## src/rtl/class_vec_sequencer.sv

```systemverilog
// class_vec_sequencer: sweeps (class, frame) pairs through an external generator and streams registered vectors; CLASS_SEQ_MASK_EN adds per-class skipping via class_mask.
module class_vec_sequencer #(
  parameter int DIM = 64,
  parameter int NUM_CLASSES = 8,
  parameter int NUM_FRAMES = 3,
  parameter int ID_W = 3,
  parameter int IDX_W = 2
) (
  input  logic                   clk,
  input  logic                   rst_n,
  input  logic                   start,
  input  logic                   abort,
  output logic [ID_W-1:0]        frame_id,
  output logic [IDX_W-1:0]       frame_index,
  input  logic [DIM-1:0]         gen_vec,
`ifdef CLASS_SEQ_MASK_EN
  input  logic [NUM_CLASSES-1:0] class_mask,
`endif
  output logic [DIM-1:0]         out_vec,
  output logic                   out_valid,
  input  logic                   out_ready,
  output logic [ID_W-1:0]        out_id,
  output logic [IDX_W-1:0]       out_idx,
  output logic                   out_last,
  output logic                   busy,
  output logic                   done
);
  typedef enum logic [1:0] {IDLE, FETCH, SEND, DONE} state_t;
  state_t state_q, state_d;
  logic [ID_W-1:0] id_q, id_d, out_id_q, out_id_d, first_id, next_id, last_id;
  logic [IDX_W-1:0] idx_q, idx_d, out_idx_q, out_idx_d;
  logic [DIM-1:0] out_vec_q, out_vec_d;
  logic out_last_q, out_last_d, at_end;
  logic [NUM_CLASSES-1:0] mask, start_mask;
`ifdef CLASS_SEQ_MASK_EN
  logic [NUM_CLASSES-1:0] mask_q, mask_d;
  assign start_mask = class_mask;
  assign mask = mask_q;
  assign mask_d = (state_q == IDLE && start) ? class_mask : mask_q;
`else
  assign start_mask = '1;
  assign mask = '1;
`endif
  assign at_end = idx_q == IDX_W'(NUM_FRAMES - 1);
  // lowest enabled class overall / above id_q, highest enabled class
  always_comb begin
    first_id = '0;
    next_id = id_q;
    last_id = '0;
    for (int c = NUM_CLASSES - 1; c >= 0; c--) begin
      if (start_mask[c]) first_id = ID_W'(c);
      if (mask[c] && ID_W'(c) > id_q) next_id = ID_W'(c);
    end
    for (int c = 0; c < NUM_CLASSES; c++)
      if (mask[c]) last_id = ID_W'(c);
  end
  always_comb begin
    state_d = state_q;
    id_d = id_q;
    idx_d = idx_q;
    out_vec_d = out_vec_q;
    out_id_d = out_id_q;
    out_idx_d = out_idx_q;
    out_last_d = out_last_q;
    case (state_q)
      IDLE: if (start) begin
        state_d = |start_mask ? FETCH : DONE;
        id_d = first_id;
        idx_d = '0;
      end
      FETCH: if (abort) state_d = DONE;
      else begin
        state_d = SEND;
        out_vec_d = gen_vec;
        out_id_d = id_q;
        out_idx_d = idx_q;
        out_last_d = at_end && id_q == last_id;
      end
      SEND: if (abort) state_d = DONE;
      else if (out_ready) begin
        state_d = out_last_q ? DONE : FETCH;
        idx_d = at_end ? '0 : idx_q + 1'b1;
        id_d = at_end ? next_id : id_q;
      end
      default: begin
        state_d = IDLE;
        id_d = '0;
        idx_d = '0;
      end
    endcase
  end
  always_ff @(posedge clk or negedge rst_n) begin
    if (!rst_n) begin
      state_q <= IDLE;
      id_q <= '0;
      idx_q <= '0;
      out_vec_q <= '0;
      out_id_q <= '0;
      out_idx_q <= '0;
      out_last_q <= 1'b0;
`ifdef CLASS_SEQ_MASK_EN
      mask_q <= '0;
`endif
    end else begin
      state_q <= state_d;
      id_q <= id_d;
      idx_q <= idx_d;
      out_vec_q <= out_vec_d;
      out_id_q <= out_id_d;
      out_idx_q <= out_idx_d;
      out_last_q <= out_last_d;
`ifdef CLASS_SEQ_MASK_EN
      mask_q <= mask_d;
`endif
    end
  end
  assign frame_id = (state_q == FETCH || state_q == SEND) ? id_q : '0;
  assign frame_index = (state_q == FETCH || state_q == SEND) ? idx_q : '0;
  assign out_vec = out_vec_q;
  assign out_id = out_id_q;
  assign out_idx = out_idx_q;
  assign out_last = out_last_q;
  assign out_valid = state_q == SEND;
  assign busy = state_q != IDLE;
  assign done = state_q == DONE;
endmodule
```

## config.mk

```make
export PLATFORM = asap7
export DESIGN_NAME = class_vec_sequencer
export DESIGN_NICKNAME = d
export VERILOG_FILES = /design/src/rtl/class_vec_sequencer.sv
export SDC_FILE = /design/constraint.sdc
export NUM_CORES = 1
export LEC_CHECK = 0
export BUFFER_PORTS_ARGS = -buffer_cell BUFx3_ASAP7_75t_R
export CORE_UTILIZATION = 30
export CORNER = BC
export DETAILED_ROUTE_END_ITERATION = 10
export PLACE_DENSITY = 0.62
export SLEW_MARGIN = 25
export SYNTH_ARGS = -nofsm -noshare
export SYNTH_HDL_FRONTEND = slang
export SYNTH_SLANG_ARGS = --single-unit
```

## constraint.sdc

```tcl
# times in ps, capacitances in fF
create_clock -name clk -period 385 [get_ports clk]
set_clock_uncertainty 10 [all_clocks]
set_input_delay 38.5 -clock clk [delete_from_list [all_inputs] [get_ports clk]]
set_output_delay 38.5 -clock clk [all_outputs]
set_load 0.5 [all_outputs]
```

======== Word level (Yosys, flattened, before mapping) ========
Index checks and enable logic that the tools add are counted.
storage, ports and cells
  register bits after elaboration ......... 77
  output and inout port bits .............. 78
  logic and storage cells ................. 61
cells by class
  add/sub/neg operators ................... 1
  $lt $le $gt $ge ......................... 7
  equality and inequality tests ........... 11
  muxes and demuxes ....................... 25
  bitwise gates (word level) .............. 2
  reductions and logical operators ........ 8
operators by type and width
  operator               number
  $mux W3                12
  $mux W2                9
  $gt A3 B3 Y1 const A   4
  $pmux W2 S3            2
  $pmux W3 S3            1
  $ne A8 B1 Y1 const B   1
  $eq A2 B2 Y1 const B   3
  $gt A2 B3 Y1 const A   2
  $reduce_and A6 Y1      1
  $ne A2 B1 Y1 const B   2
  $ne A2 B2 Y1 const B   2
  $reduce_and A2 Y1      2
  $reduce_and A4 Y1      1
  $eq A3 B3 Y1 const B   1
  $gt A1 B3 Y1 const A   1
  $ne A3 B2 Y1 const B   1
  $add A2 B1 Y2 const B  1
  $eq A2 B1 Y1 const B   1
  $logic_not A2 Y1       1
  $not A1 Y1             2
  $reduce_bool A2 Y1     1
  $logic_and A1 B1 Y1    1
  $logic_or A1 B1 Y1     1
  $mux W1                1

======== Logic depth before layout (Yosys ltp) ========
Gate-level depths: netlist (run 1).
  word-level depth ........................ 12
  gate-level depth with buffers ........... 6
  depth with buffers taken out ............ 5

======== Least setup slack after synthesis (run 1) ========
Ideal clock, no wire load.
  path kind ............................... flip-flop to flip-flop
  start ................................... register state_q[1]
  end ..................................... register out_vec_q[0], in the netlist out_vec[0]
  arrival ................................. 141.4 ps
  data required time ...................... 360.4 ps
  setup slack ............................. 219.0 ps
  cell stages (with the launch flop) ...... 7
  path buffers ............................ 3
  period minus slack after synthesis ...... 166.0 ps
  cell sequence ........................... DFFASRHQNx1 BUFx6f AND3x2 BUFx6f BUFx6f AND2x2 AO21x2
between the ends
  cells in the longest elaborated chain, start to end .. 2
RTL lines
  item                         RTL line  text
  from (decl)                  29        state_t state_q, state_d;
  from (signal assigned)       105       state_q <= state_d;
  $eq A2 B1 Y1                 65        case (state_q)
  $reduce_and A2 Y1 (no line)  --
  to (signal assigned)         108       out_vec_q <= out_vec_d;
  to (decl)                    32        logic [DIM-1:0] out_vec_q, out_vec_d;
No other way between the ends.
A chain may end at the register's enable or synchronous reset.

======== Final worst setup path (run 1) ========
  start ................................... register state_q[0]
  end ..................................... register out_id_q[2], in the netlist out_id[2]
between the ends
  cells in the longest elaborated chain, start to end .. 2
RTL lines
  item                         RTL line  text
  $eq A2 B1 Y1                 65
  $reduce_and A2 Y1 (no line)  --
  to (signal assigned)         109       out_id_q <= out_id_d;
  to (decl)                    30        logic [ID_W-1:0] id_q, id_d, out_id_q, out_id_d, first_id, next_id, last_id;
No other way between the ends.

==> reports/qor.yml, run 1 <==
ys_seq_area_frac: 0.559
drt_wl_total_mm: 1.15
critPathCaptureType: "flop"
synthCells: 357
initial_core_util: 0.307
fin_util: 0.427
stdcell_count: 695
drive_above_1_share: 0.511
rsz0062_at_grt: "no"
synth-seq-cells: 77
wire_per_inst_microns: 1.66
slowest_stage: "AND3x2"
syn_area_per_cell_sq_um: 0.146
via_per_inst: 5.59
grt_usage: 0.0619
synth.cell_area_sq_um: 52.3
setup_tns_ps: 0
place_area_sq_um: 69.2
postCtsSetupRepairBufs: 0
maxSlewViolCount: 0
grt_pass1_vias: 3672
leakage_nw: 35.5
layout_common_cells: "148 x BUFx3, 78 x INVx1, 77 x DFFASRHQNx1, 77 x TIEHIx1, 66 x AND2x2"
fmaxAchievable_mhz: 3630
final_common_cell: "BUFx3"
placed_cells: 659
drt_iter0_drc: 97
clockRootBuffer: "BUFx4"
cts.path.max_buffers: 2
pre_cts_slack_ps: 112
status: "complete, no violations"
powerDensity_nw_per_um2: 19800
fp.dieW_microns: 15.2
cp_top_family: "simple AND/OR/NAND/NOR gates"
max_slew_margin: 0.424
cts.sink_count: 77
vias: 3888
required_ps: 408
fillers: 875
grt_first_pass_wirelength_mm: 1.80
row_count: 48
holdWs_ps: 3.04
gp_congestion: 0.530
antenna_left: 0
yosys_warnings: 1
min_period_ps: 276
clkSlewWorstSetupHoldPaths_ps: 18
io-pin-count: 147
ir_drop_mv: 2.78
hp-class: "input pin to flop"
critPathKind: "flop to flop"
area_growth_pct: 38.9
cp_num_buf_inv: 2
htreeDepth: 3
antenna_cells: 0
wl_m4_microns: 110
drc: 0
max_cap_violations: 0
cpPeakStageDelay_ps: 93
wl_m2_microns: 436
dieArea_sq_um: 231
synth.distinct_cells: 30
crit_fanout: 69
cp_cell_sequence: "INVx1, AND3x2, BUFx3, OA21x2"
core-area_sq_um: 170
finalSetupViolCount: 0
overflow: 0
worst_pin_slew_ps: 184
m3_length_microns: 535
power_mw: 1.44
numCtsBuffers: 9
tritoncts: "built"
clock_latency_ps: 47
crit_arrival_ps: 299
portBuffers: 146
worst_slack_ps: 109
final-hold-violation-count: 0
nets: 663
dr.pass1.iters: 3
post-route-period-util: 0.716
grt_max_degree: 78
start_kind: "flop"
fin_area_sq_um: 72.6
die_y_microns: 15.2
hpwl_microns: 836
==> synthesized netlist by cell type, drive strengths merged <==
library cell / number / area [sq um]
AND2: 66 / 5.77
AND3: 2 / 0.190
AND5: 1 / 0.117
AO21: 69 / 6.63
AO22: 1 / 0.131
AO221: 2 / 0.292
AOI21: 1 / 0.117
AOI211: 1 / 0.175
AOI221: 1 / 0.204
BUF: 19 / 2.29
DFFASRHQN: 77 / 29.2
INV: 79 / 3.47
NAND2: 12 / 1.11
NOR2: 7 / 0.612
OA21: 7 / 0.714
OA211: 2 / 0.233
OAI21: 2 / 0.233
OR2: 1 / 0.0875
OR3: 3 / 0.262
OR4: 1 / 0.102
OR5: 1 / 0.117
TIEHI: 1 / 0.0437
XNOR2: 1 / 0.160
==> worst reg2reg max path, delay by kind of cell, from the launching register on <==
kind,cells,stage delay (ps)
buffers and inverters,2,67
AO/OA/AOI/OAI,1,18
AND/OR/NAND/NOR,1,93
flip-flops,1,73
==> routing by layer <==
layer,vias up,track usage,share of wire
M1,1481,-,-
M2,2073,0.134,0.38
M3,239,0.113,0.46
M4,95,0.0275,0.095
M5,0,0.0311,0.060
M6,0,0,0
M7,-,0,0
==> final timing paths <==
| check | from | endpoint | slack (ps) | depth (start not counted) |
|---|---|---|---|---|
| min in group asynchronous | rst_n | out_vec[9] | 10 | 1 |
| min reg2reg | out_last | out_last | 29 | 1 |
| max | state_q[0] | out_id[2] | 109 | 4 |
| max in group asynchronous | rst_n | out_vec[32] | 314 | 1 |
| max reg2reg | state_q[0] | out_id[2] | 109 | 4 |
| min | gen_vec[30] | out_vec[30] | 3 | 3 |
==> timing repair <==
| item | 4_1_cts | 5_1_grt |
|---|---|---|
| hold buffers | 1 | 19 |
| hold endpoints to repair | 1 | 19 |
| resized for setup | 0 | 0 |
==> report_power, final <==
group          switching [mW]  total (mW)  internal (mW)
clock                   0.103       0.222          0.120
combinational           0.278       0.682          0.404
sequential             0.0580       0.537          0.478
==> cells by family (layout without fill, tap and decap cells) <==
family                    count (synthesis)  in the layout  synth area share
AOI/OAI and AO/OA                        86             86             0.167
xor gates and xnor gates                  1              1           0.00307
buffers and inverters                    98            264             0.110
DFF                                      77             77             0.559
other                                     1             77          0.000837
and+or+nand+nor                          94             94             0.160
==> final cells by class <==
| cell class | count | area [sq um] | share of cell area |
|---|---|---|---|
| tap | 96 | 2.80 | 0.0386 |
| timing repair buffer | 169 | 14.6 | 0.200 |
| multi-input combinational | 181 | 17.3 | 0.238 |
| clock inverter | 2 | 0.146 | 0.00201 |
| sequential | 77 | 29.2 | 0.402 |
| tie | 77 | 3.37 | 0.0464 |
| clock buffer | 14 | 1.81 | 0.0249 |
| inverter | 79 | 3.47 | 0.0478 |
==> state kept, by name (all words and copies together) (netlist names) <==
register  count
id_q          3
idx_q         2
out_id        3
out_idx       2
out_last      1
out_vec      64
state_q       2
No activity file was read; power rests on OpenSTA's default activity.
==> run 2: changes to the inputs <==
- PLACE_DENSITY: 0.62 -> 0.64
- clock period: 385 -> 240 ps (I/O delays scaled with it)
==> reports/qor.yml, run 2 (synthesized netlist as in run 1, its figures left out) <==
status: "finished with violations"
violations: "setup timing"
pre_cts_slack_ps: 48.0
max_slew_margin: 0.291
drt_wl_total_mm: 1.24
place_area_sq_um: 69.7
grt_first_pass_wirelength_mm: 1.92
crit_arrival_ps: 277
antenna_left: 0
drt_iter0_drc: 61
hpwl_microns: 860
rsz0062_at_grt: "no"
cts.sink_count: 77
grt_usage: 0.0653
hp-class: "input pin to asynchronous set/reset pin"
cts.path.max_buffers: 2
stdcell_count: 800
required_ps: 271
vias: 4274
wl_m4_microns: 123
largest_reg_flops: 64
wl_m2_microns: 430
postCtsSetupRepairBufs: 0
row_count: 48
p_comb_frac: 0.498
dieArea_sq_um: 231
final-hold-violation-count: 0
p_seq_frac: 0.359
drive_above_1_share: 0.584
grt_pass1_vias: 4243
pwr-share-clk: 0.143
maxSlewViolCount: 0
fin_util: 0.472
power_switching_uw: 721
dr.pass1.iters: 3
worst_pin_slew_ps: 227
grt_max_degree: 66
start_kind: "flop"
numCtsBuffers: 9
tritoncts: "built"
min_period_ps: 246
finalSetupViolCount: 8
placed_cells: 664
swShare: 0.308
ir_drop_mv: 5.06
holdWs_ps: 2.83
powerDensity_nw_per_um2: 29100
layout_common_cells: "151 x BUFx3, 122 x BUFx2, 78 x INVx1"
critPathKind: "flop to flop"
area_growth_pct: 53.7
wire_per_inst_microns: 1.55
max_cap_violations: 0
antenna_cells: 0
gp_congestion: 0.558
critPathCaptureType: "flop"
final_common_cell: "BUFx3"
initial_core_util: 0.307
p_int_mw: 1.62
clock_latency_ps: 47
overflow: 0
power_mw: 2.34
drc: 0
htreeDepth: 3
fp.dieW_microns: 15.2
post-route-period-util: 1.03
worst_slack_ps: -6.34
clkSlewWorstSetupHoldPaths_ps: 18
m3_length_microns: 601
fin_area_sq_um: 80.3
clockRootBuffer: "BUFx4"
nets: 768
leakage_nw: 40.2
die_y_microns: 15.2
via_per_inst: 5.34
crit_fanout: 65
core-area_sq_um: 170
portBuffers: 146
io-pin-count: 147
setup_tns_ps: -24.6
fmaxAchievable_mhz: 4060
## run 2: changes by cell type in the layout (fill, tap and decap cells not counted), sizes merged
cell,before,now
BUF,183,288
## run 2: worst paths after layout
check / from / to / slack, ps / depth (start not counted)
max: state_q[0] / out_vec[41] / -6 / 4
min: rst_n / out_vec[13] / 3 / 4
max reg2reg: state_q[0] / out_vec[41] / -6 / 4
min reg2reg: out_last / out_last / 30 / 1
max in group asynchronous: rst_n / out_vec[47] / 162 / 4
min in group clk: gen_vec[26] / out_vec[26] / 3 / 4
## run 2: critical path: stages, from the launching register on
cell         delay [ps]
DFFASRHQNx1          44
BUFx3                23
OR3x1                25
BUFx6f               18
AO21x2               46
## run 2: routing by layer
metal  part of all wire  track usage  vias to the layer above
M1                    -            -                     1691
M2                 0.35        0.127                     2230
M3                 0.49        0.133                      252
M4                0.099       0.0304                      101
M5                0.066       0.0295                        0
M6                    0            0                        0
M7                    0            0                        -
## run 2: repair_timing
action / 4_1_cts / 5_1_grt
gates resized for setup: 0 / 0
endpoints found under the hold margin: 104 / 26
hold buffers: 94 / 26
setup endpoints to repair: 0 / 0
## run 2: final cells by class
cell class,count,area [sq um]
multi-input combinational,181,17.3
clock buffer,14,1.65
tap,96,2.80
fill,851,89.8
clock inverter,2,0.175
sequential,77,29.2
timing repair buffer,274,22.4
tie,77,3.37
inverter,79,3.47
## run 2: power groups by stage
stage               combinational [mW]  clock, mW  sequential [mW]
floorplan                        0.731          0            0.841
global placement                  1.11          0            0.854
detailed placement                1.12          0            0.854
CTS                               1.16      0.344            0.841
global route                      1.22      0.359            0.849
finish                            1.17      0.335            0.840
==> run 3: changes to the inputs <==
- CTS_BUF_LIST: unset -> BUFx4_ASAP7_75t_R
==> reports/qor.yml, run 3 (synthesized netlist as in run 1, its figures left out) <==
status: "finished with violations"
violations: "setup timing"
min_period_ps: 243
place_area_sq_um: 69.7
row_count: 48
hpwl_microns: 860
layout_common_cells: "151 x BUFx3, 117 x BUFx2, 78 x INVx1"
io-pin-count: 147
area_growth_pct: 52.6
drt_wl_total_mm: 1.23
drive_above_1_share: 0.582
maxSlewViolCount: 0
fp.dieW_microns: 15.2
dieArea_sq_um: 231
portBuffers: 146
fin_util: 0.469
drt_iter0_drc: 73
gp_congestion: 0.558
initial_core_util: 0.307
final-hold-violation-count: 0
clockRootBuffer: "BUFx4"
drc: 0
start_kind: "flop"
critPathCaptureType: "flop"
via_per_inst: 5.36
final_common_cell: "BUFx3"
grt_max_degree: 66
ir_drop_mv: 5.03
htreeDepth: 3
core-area_sq_um: 170
overflow: 0
fin_area_sq_um: 79.7
worst_slack_ps: -3.25
wire_per_inst_microns: 1.54
clock_latency_ps: 47
crit_fanout: 65
post-route-period-util: 1.01
finalSetupViolCount: 4
vias: 4270
dr.pass1.iters: 4
fmaxAchievable_mhz: 4110
leakage_nw: 39.7
grt_pass1_vias: 4245
crit_arrival_ps: 274
nets: 765
antenna_cells: 0
cts.path.max_buffers: 2
rrSetupSlack_ps: -3
clkSlewWorstSetupHoldPaths_ps: 19
max_slew_margin: 0.306
tritoncts: "built"
hp-class: "input pin to asynchronous set/reset pin"
largest_reg_flops: 64
grt_first_pass_wirelength_mm: 1.92
rsz0062_at_grt: "no"
worst_pin_slew_ps: 222
max_cap_violations: 0
die_y_microns: 15.2
antenna_left: 0
postCtsSetupRepairBufs: 0
post_cts_resized: 0
fillers: 851
power_mw: 2.29
setup_tns_ps: -8.74
cts.sink_count: 77
powerDensity_nw_per_um2: 28700
grt_usage: 0.0652
critPathKind: "flop to flop"
numCtsBuffers: 9
required_ps: 271
-- run 3: final cells by class --
type,instances,area (sq um),share of cell area
sequential,77,29.2,0.366
timing repair buffer,271,22.2,0.278
multi-input combinational,181,17.3,0.216
inverter,79,3.47,0.0435
tie,77,3.37,0.0422
tap,96,2.80,0.0351
clock buffer,11,1.12,0.0141
clock inverter,5,0.350,0.00439
-- run 3: critical path: stages (launching register included) --
cell         delay, ps
DFFASRHQNx1         44
BUFx3               24
OR3x1               25
BUFx6f              18
AO21x2              45
-- run 3: per-layer routing --
metal / GRT usage / routed length [microns] / vias up
M1: - / - / 1685
M2: 0.129 / 432 / 2248
M3: 0.132 / 598 / 238
M4: 0.0263 / 113 / 99
M5: 0.0329 / 83 / 0
M6: 0 / 0 / 0
M7: 0 / 0 / -
-- run 3: repair_timing --
action / in CTS / in global routing
setup endpoints to repair: 0 / 0
hold endpoints to repair: 104 / 21
hold buffers: 96 / 21
-- run 3: final timing paths --
check	endpoint	from	depth (start not counted)
setup / recovery	out_vec[41]	state_q[0]	4
hold / removal	out_vec[13]	rst_n	4
setup reg to reg	out_vec[41]	state_q[0]	4
hold reg to reg	out_last	out_last	1
max in group asynchronous	out_vec[41]	rst_n	4
min in group clk	out_vec[36]	gen_vec[36]	4
-- run 3: power by group --
part | internal [mW] | total, mW | leakage [nW] | switching, mW
logic | 0.682 | 1.16 | 29.9 | 0.483
registers | 0.767 | 0.839 | 8.68 | 0.0729
clock network | 0.118 | 0.285 | 1.07 | 0.167
total | 1.57 | 2.29 | 39.7 | 0.723
-- run 3: per-stage QoR --
step	worst slack [ps]	hold slack, ps	std cells
global route	19.5	0.0287	797
detailed placement	48.0	26.7	664
CTS	26.9	0.0330	776
finish	-3.25	2.09	797
floorplan	74.0	-2.90	433
global placement	50.1	26.6	664
